<file path="config.mk">
export PLATFORM = ihp-sg13g2
export DESIGN_NAME = sort_arbiter
export DESIGN_NICKNAME = d
export VERILOG_FILES = /design/src/rtl/sort_arbiter.sv
export SDC_FILE = /design/constraint.sdc
export NUM_CORES = 1
export LEC_CHECK = 0
export ABC_AREA = 1
export ABC_CLOCK_PERIOD_IN_PS = 1900
export BUFFER_PORTS_ARGS = -buffer_cell sg13g2_buf_2
export CAP_MARGIN = 0
export CORE_UTILIZATION = 48
export DETAILED_ROUTE_END_ITERATION = 16
export GPL_ROUTABILITY_DRIVEN = 0
export GPL_TIMING_DRIVEN = 0
export PLACE_DENSITY = 0.82
export RECOVER_POWER = 100
export SETUP_SLACK_MARGIN = 0.5
export SYNTH_ARGS = -nofsm -noshare
export SYNTH_HDL_FRONTEND = slang
export SYNTH_SLANG_ARGS = --single-unit
</file>
<file path="constraint.sdc">
create_clock -name clk -period 1.9 [get_ports clk]
set_input_delay 0.095 -clock clk [delete_from_list [all_inputs] [get_ports clk]]
set_output_delay 0.095 -clock clk [all_outputs]
set_load 0.03 [all_outputs]
</file>
<file path="src/rtl/sort_arbiter.sv">
// Round-robin front end that shares one external sorter between N_REQ requesters.
// Define SORT_ARB_TIMEOUT_EN to add a watchdog that aborts a job stuck waiting on the sorter.
module sort_arbiter #(
    parameter int N       = 6,
    parameter int WIDTH   = 8,
    parameter int N_REQ   = 4,
    parameter int TIMEOUT = 64,
    localparam int ID_W   = (N_REQ > 1) ? $clog2(N_REQ) : 1
) (
    input  logic                                 clk,
    input  logic                                 rst_n,
    input  logic [N_REQ-1:0]                     req,
    input  logic [N_REQ-1:0][N-1:0][WIDTH-1:0]   req_data,
    output logic [N_REQ-1:0]                     gnt,
    output logic                                 sort_start,
    output logic [N-1:0][WIDTH-1:0]              sort_data,
    input  logic                                 sort_done,
    input  logic [N-1:0][WIDTH-1:0]              sort_result,
    output logic                                 rsp_valid,
    input  logic                                 rsp_ready,
    output logic [ID_W-1:0]                      rsp_id,
    output logic [N-1:0][WIDTH-1:0]              rsp_data,
    output logic                                 rsp_err,
    output logic                                 busy
);

    typedef enum logic [2:0] {
        IDLE,
        LOAD,
        START,
        WAIT,
        RESP
    } state_t;

    state_t                  state_q;
    state_t                  state_d;
    logic [ID_W-1:0]         rr_ptr;
    logic [ID_W-1:0]         win_q;
    logic [ID_W-1:0]         pick_idx;
    logic [ID_W-1:0]         next_ptr;
    logic                    pick_valid;
    logic [N-1:0][WIDTH-1:0] operand_q;
    logic [N-1:0][WIDTH-1:0] rsp_data_q;
    logic                    wdog_expired;

`ifdef SORT_ARB_TIMEOUT_EN
    localparam int CNT_W = $clog2(TIMEOUT + 1);

    logic [CNT_W-1:0] wdog_q;
    logic             err_q;

    assign wdog_expired = (wdog_q == CNT_W'(TIMEOUT - 1));
    assign rsp_err      = err_q;
`else
    assign wdog_expired = 1'b0;
    assign rsp_err      = 1'b0;
`endif

    // Scan from rr_ptr upward (wrapping) and take the first active request.
    always_comb begin : arbitrate
        int cand;
        cand       = 0;
        pick_valid = 1'b0;
        pick_idx   = '0;
        for (int k = 0; k < N_REQ; k++) begin
            cand = (int'(rr_ptr) + k) % N_REQ;
            if (!pick_valid && req[cand[ID_W-1:0]]) begin
                pick_valid = 1'b1;
                pick_idx   = cand[ID_W-1:0];
            end
        end
        if (pick_idx == ID_W'(N_REQ - 1)) begin
            next_ptr = '0;
        end else begin
            next_ptr = pick_idx + ID_W'(1);
        end
    end

    always_ff @(posedge clk or negedge rst_n) begin
        if (!rst_n) begin
            state_q <= IDLE;
        end else begin
            state_q <= state_d;
        end
    end

    always_comb begin
        state_d    = state_q;
        gnt        = '0;
        sort_start = 1'b0;
        rsp_valid  = 1'b0;
        busy       = (state_q != IDLE);
        case (state_q)
            IDLE: begin
                if (pick_valid) begin
                    state_d = LOAD;
                end
            end
            LOAD: begin
                gnt[win_q] = 1'b1;
                state_d    = START;
            end
            START: begin
                sort_start = 1'b1;
                state_d    = WAIT;
            end
            WAIT: begin
                if (sort_done || wdog_expired) begin
                    state_d = RESP;
                end
            end
            RESP: begin
                rsp_valid = 1'b1;
                if (rsp_ready) begin
                    state_d = IDLE;
                end
            end
            default: begin
                state_d = IDLE;
            end
        endcase
    end

    // Operand and winner are latched only at arbitration, so sort_data is frozen for the whole job.
    always_ff @(posedge clk or negedge rst_n) begin
        if (!rst_n) begin
            rr_ptr     <= '0;
            win_q      <= '0;
            operand_q  <= '0;
            rsp_data_q <= '0;
        end else begin
            if (state_q == IDLE && pick_valid) begin
                operand_q <= req_data[pick_idx];
                win_q     <= pick_idx;
                rr_ptr    <= next_ptr;
            end
            if (state_q == WAIT) begin
                if (sort_done) begin
                    rsp_data_q <= sort_result;
                end else if (wdog_expired) begin
                    rsp_data_q <= '0;
                end
            end
        end
    end

`ifdef SORT_ARB_TIMEOUT_EN
    // sort_done has priority over an expiry landing in the same cycle.
    always_ff @(posedge clk or negedge rst_n) begin
        if (!rst_n) begin
            wdog_q <= '0;
            err_q  <= 1'b0;
        end else begin
            if (state_q == START) begin
                wdog_q <= '0;
            end else if (state_q == WAIT) begin
                wdog_q <= wdog_q + CNT_W'(1);
            end
            if (state_q == WAIT) begin
                if (sort_done) begin
                    err_q <= 1'b0;
                end else if (wdog_expired) begin
                    err_q <= 1'b1;
                end
            end
        end
    end
`endif

    assign sort_data = operand_q;
    assign rsp_id    = win_q;
    assign rsp_data  = rsp_data_q;

endmodule

</file>
==> results.cfg, run 1 <==
[outcome]
outcome = finished with violations
violations = max-fanout violations

[critical_path]
cp.arrival_ps = 1920
cp-start-kind = flip-flop
regToRegSetupSlack_ps = 160
cp_slowest_cell = dfrbpq_2
cp_slowest_stage_delay_ps = 200
cp.required_ps = 2070
path_cells = buf_16 > buf_16 > inv_8 > nand2_2 > nand2_2 > nand2_2 > nand2b_2 > buf_2 > buf_2 > buf_2 > buf_2 > buf_1 > buf_1 > buf_2 > buf_1 > buf_1 > buf_1 > buf_1 > o21ai_1 > o21ai_1
path_class = flip-flop to flip-flop
crit_path_frequent_cell = buf_1
worstSetupEndpointType = flip-flop
crit_fanout = 8

[die]
ioPinCount = 354
start_util_pct = 49.2
rows = 40
die_w_um = 189
core-area_um2 = 23200
die_h_um = 189
tap_cells = 0
die-area_um2 = 35800

[clocking]
cts_tree = done
htree_levels = 4
cts_buffers = 17
insertion_delay_ps = 300
cts.clk_slew.worst_paths_ps = 30
cts_sinks = 103
cts_buffer_depth = 2
cts_root_buffer = buf_8

[route]
routedWlPerCell_um = 30.7
firstDrtPassIters = 4
postRouteAntennaNets = 0
vias_per_cell = 5.67
drc_errors = 0
num_vias = 7486
drtIter0Drc = 486
drt-total-wl_um = 40500

[finish]
synthToLayoutAreaGrowth_pct = 59.2
antenna_cells = 0
final_cell_mix = nand2_1 (307), buf_2 (262), buf_1 (181)
final_common_cell = nand2_1
drive_gt1_share_pct = 33.1
fin_nets = 1561

[timing]
slew_headroom_pct = 88.9
finalHoldViolCount = 0
finalSetupViolCount = 0
period_share_pct = 91.7
drv_slew = 0
worst_pin_slew_ps = 279
period_minus_slack_ps = 1740
clock.fmax_mhz = 574
drv_fanout = 1
rsz0062_at_grt = true
skew_ps = 7.54
setup_slack_ps = 158

[global_route]
grt_overflow = 0
grt.total_usage_pct = 14.7
antenna_found_initial = 0
grt_pass1_wl_um = 58200
grt_pass1_vias = 7541
grt_max_degree = 17

[yosys]
syn_area_um2 = 11400
netlist_instances = 780
ys.flop_type = dfrbpq_1
yosysSeqAreaShare_pct = 44.1
synth-compound-area-share_pct = 0.698
synthXorXnorAreaFrac_pct = 0.254
synthSimpleGateAreaFrac_pct = 39.1
avgSynthCellArea_um2 = 14.7
synth_comb_area_leader = simple AND/OR/NAND/NOR gates
synth_nets = 1028
muxShareOfSynthArea_pct = 7.62
synth-seq-cells = 103
yosysUniqueCellTypes = 25
ys_warn_count = 1

[power]
ir_worst_vdd_uv = 26400
p_leak_nw = 504
power_per_cell_area_nw_per_um2 = 935
power_mw = 17.0

[placed_design]
io_buffers = 352
place_ws_ps = -500
hpwl_um = 29300

[min_path]
hold_path_class = input pin to flip-flop

[flow_run]
maxCapViolations = 0
-- cells by family after synthesis --
logic type,count (synthesis)
buf+inv,72
simple gates,546
mux,48
xor+xnor,2
compound gates,8
other cells,1
flops,103
-- per-layer routing --
metal | GRT usage [%] | routed length, um | up-vias
Metal4 | 1.82 | 2620 | 2
Metal2 | 35.3 | 19800 | 3474
Metal1 | - | - | 3683
Metal3 | 23.2 | 18100 | 327
Metal5 | 0 | 10 | -
-- flip-flops by register name (all words and copies together) (netlist names) --
register,flops
rr_ptr,2
rsp_data,48
rsp_id,2
sort_data,48
state_q,3
-- path summary, 6_finish.rpt --
| check | startpoint | to | depth (start not counted) |
|---|---|---|---|
| worst min-delay path | sort_result[24] | rsp_data[24] | 2 |
| min in group asynchronous | rst_n | sort_data[9] | 2 |
| worst max register to register | rr_ptr[0] | state_q[0] | 20 |
| max in group asynchronous | rst_n | rsp_data[10] | 5 |
| worst min register to register | rsp_data[33] | rsp_data[33] | 1 |
| worst max-delay path | rr_ptr[0] | state_q[0] | 20 |
-- cell usage after synthesis (2+ instances only) --
cell type	count	area, um^2
nand2_1	316	2290
nand3_1	151	1370
dfrbpq_1	103	5050
nand2_2	53	577
mux2_1	48	871
buf_1	22	160
nor2_1	15	109
inv_1	13	70.8
buf_2	11	99.8
buf_8	11	259
buf_4	10	145
buf_16	4	181
a21oi_1	3	27.2
nand2b_1	3	27.2
nor2_2	3	32.7
o21ai_1	3	27.2
a21o_1	2	25.4
nand3b_1	2	25.4
-- layout make-up --
cell class	count	area (um^2)
sequential	103	5050
tie	1	7.26
fill	988	5020
inverter	14	92.5
clock inverter	9	49.0
clock buffer	17	749
timing repair buffer	514	5580
multi-input combinational	604	5510
buffer	58	1170
-- critical path, delay by kind of cell, from the launching register on --
kind | cells | cell delay (ps)
AO/OA/AOI/OAI | 2 | 200
flip-flops | 1 | 200
AND/OR/NAND/NOR | 4 | 270
buffers and inverters | 14 | 940
-- stage by stage --
stage | TNS [ps] | hold WS, ps | utilization, % | cells | area [um^2]
final | 0 | 28.3 | 78.4 | 1320 | 18200
after global routing | 0 | 13.3 | 78.4 | 1320 | 18200
after CTS | 0 | 2.25 | 78.7 | 1314 | 18300
after detailed placement | -15050 | 292 | 65.2 | 1202 | 15100
after global placement | 0 | 288 | 63.0 | 1132 | 14600
after floorplan | 0 | 192 | - | 780 | 11400
-- power breakdown --
group,internal [mW],switching [mW]
Clock,1.28,0.677
Sequential,4.46,0.363
Combinational,5.08,5.16
Total,10.8,6.20
-- repair_timing --
item                                    in CTS  in global routing
hold buffers                                47                  1
endpoints found under the hold margin       47                  1
setup buffers                               39                  5
pin swaps                                   17                 10
endpoints found under the setup margin      60                 61
gates resized for setup                    181                 26
Power figures use the tool's default switching activity.
==> run 2, diff against run 1 <==
ABC_AREA = unset   (was 1)
CELL_PAD_IN_SITES_DETAIL_PLACEMENT = 0   (was unset)
CELL_PAD_IN_SITES_GLOBAL_PLACEMENT = 1   (was unset)
CORE_UTILIZATION = 35   (was 48)
PLACE_DENSITY = unset   (was 0.82)
PLACE_DENSITY_LB_ADDON = 0.05   (was unset)
==> results.cfg, run 2 <==
[yosys]
synth_area_leader_cell = dfrbpq_1
yosysUniqueCellTypes = 27
synth_top_area_share_pct = 51.5
yosysSeqAreaShare_pct = 51.5
netlist_instances = 475
ys_warn_count = 1
synth.top_cells.by_count = mux2_1 (145), dfrbpq_1 (103), nand2_1 (97)
synth_most_common_cell = mux2_1
ys.flop_type = dfrbpq_1
syn_area_um2 = 9810
synth-seq-cells = 103
avgSynthCellArea_um2 = 20.6
ys_top_cells_by_area = dfrbpq_1 (51%), mux2_1 (27%), nand2_1 (7.2%)
synth_nets = 723

[clocking]
cts_tree = done
cts_root_buffer = buf_8
cts_buffers = 17
insertion_delay_ps = 310
cts_buffer_depth = 2
htree_levels = 4
cts_sinks = 103
cts.clk_slew.worst_paths_ps = 30

[timing]
finalSetupViolCount = 0
period_minus_slack_ps = 1480
drv_slew = 0
setup_slack_ps = 417
slew_headroom_pct = 90.1
rsz0062_at_grt = true
worst_pin_slew_ps = 249
finalHoldViolCount = 0
skew_ps = 10.9
period_share_pct = 78.0
drv_fanout = 1
clock.fmax_mhz = 674

[critical_path]
path_class = flip-flop to flip-flop
cp_slowest_cell = buf_1
r2r.worst_path.cells = 10
cp-start-kind = flip-flop
cp.arrival_ps = 1660
cp-startpoint = state_q[1]
regToRegSetupSlack_ps = 420
crit_fanout = 8
timing.rr.end = sort_data[21]
cp_slowest_stage_delay_ps = 190
crit_path_frequent_cell = buf_1
reg2reg_from = state_q[1]
path_cells = buf_1 > nor2_1 > nand2b_2 > nor2_1 > and2_1 > buf_1 > buf_4 > buf_1 > a22oi_1 > nand2_1
worstSetupEndpointType = flip-flop
cp.required_ps = 2080
critPathCapture = sort_data[21]

[global_route]
grt_overflow = 0
grt_max_degree = 17
grt_pass1_vias = 5810
grt_pass1_wl_um = 45500
antenna_found_initial = 0
grt.total_usage_pct = 10.2

[outcome]
outcome = finished with violations
violations = max-fanout violations

[finish]
synthToLayoutAreaGrowth_pct = 53.9
final_common_cell = buf_2
drive_gt1_share_pct = 32.6
fin_nets = 1202
final_cell_mix = buf_2 (260), buf_1 (158), mux2_1 (145)
antenna_cells = 0

[flow_run]
maxCapViolations = 0

[route]
routedWlPerCell_um = 33.4
firstDrtPassIters = 4
vias_per_cell = 5.41
drc_errors = 0
num_vias = 5201
postRouteAntennaNets = 0
drt-total-wl_um = 32100
drtIter0Drc = 150

[die]
core-area_um2 = 27200
die-area_um2 = 41000
start_util_pct = 36.1
rows = 43
die_w_um = 202
ioPinCount = 354
die_h_um = 202
tap_cells = 0

[power]
power.switching_mw = 3.53
power_per_cell_area_nw_per_um2 = 751
intPower_mw = 7.80
swShare_pct = 31.2
p_seq_share_pct = 42.2
combPwrFrac_pct = 40.8
power_mw = 11.3
p_clk_share_pct = 17.0
ir_worst_vdd_uv = 12000
p_leak_nw = 872

[placed_design]
io_buffers = 352
hpwl_um = 26200
place_ws_ps = -230

[min_path]
hold_path_class = input pin to flip-flop
min_path_cells = 4
run 2: power groups by stage:
stage	combinational, mW	clock, mW	sequential [mW]
floorplan	1.98	0	5.67
global placement	4.40	0	4.78
detailed placement	4.56	0	4.81
CTS	4.74	1.97	4.80
global route	4.95	2.05	4.86
finish	4.62	1.93	4.78
run 2: metal layers:
layer | wire length (um) | part of all wire [%] | up-vias | global-route usage [%]
Metal1 | - | - | 2731 | -
Metal2 | 16500 | 51 | 2441 | 24.1
Metal3 | 15400 | 48 | 29 | 17.4
Metal4 | 268 | 0.83 | 0 | 0
Metal5 | 0 | 0 | - | 0
run 2: cells by family (layout without fill, tap and decap cells):
family | count (synthesis) | after routing | share of synthesized area, %
AND/OR/NAND/NOR | 122 | 122 | 9.90
XOR/XNOR | 1 | 1 | 0.148
multiplexers | 145 | 145 | 26.8
other | 1 | 1 | 0.0740
AO/OA/AOI/OAI | 60 | 60 | 6.57
buffers and inverters | 43 | 529 | 5.03
flip-flops | 103 | 103 | 51.5
run 2: layout make-up:
cell class | instances | area (um^2)
multi-input combinational | 328 | 4270
clock buffer | 17 | 749
clock inverter | 9 | 49.0
tie | 1 | 7.26
fill | 1526 | 12100
timing repair buffer | 460 | 4510
sequential | 103 | 5050
buffer | 35 | 426
inverter | 8 | 43.5
run 2: worst max-delay path, delay by kind of cell, from the launching register on:
| kind | cells | cell delay, ps |
|---|---|---|
| AO/OA/AOI/OAI | 1 | 100 |
| buffers and inverters | 4 | 560 |
| flip-flops | 1 | 160 |
| AND/OR/NAND/NOR | 5 | 540 |
run 2: timing repair:
action                                  in CTS  in global routing
hold endpoints to repair                    49                  0
gates resized for setup                     31                 30
pin swaps                                    2                  7
endpoints found under the setup margin      59                 74
setup buffers                                2                  9
hold buffers                                49                  0
run 2: worst min path at each step:
stage,slack (ps),endpoint,from
3_3_place_gp,290,rsp_data[4],sort_result[4]
4_1_cts,20,state_q[0],sort_done
2_1_floorplan,190,rr_ptr[0],rst_n
6_report,20,state_q[0],sort_done
5_1_grt,20,state_q[1],sort_done
3_5_place_dp,290,rsp_data[27],sort_result[27]
run 2: stage by stage:
stage	setup TNS (ps)	cells	hold slack (ps)	instance area (um^2)	utilization, %
after floorplan	0	475	192	9810	-
after global placement	0	827	286	13000	47.9
after detailed placement	-1410	875	287	13400	49.2
after CTS	0	952	15.8	15100	55.6
after global routing	0	961	17.9	15100	55.6
final	0	961	15.8	15100	55.6
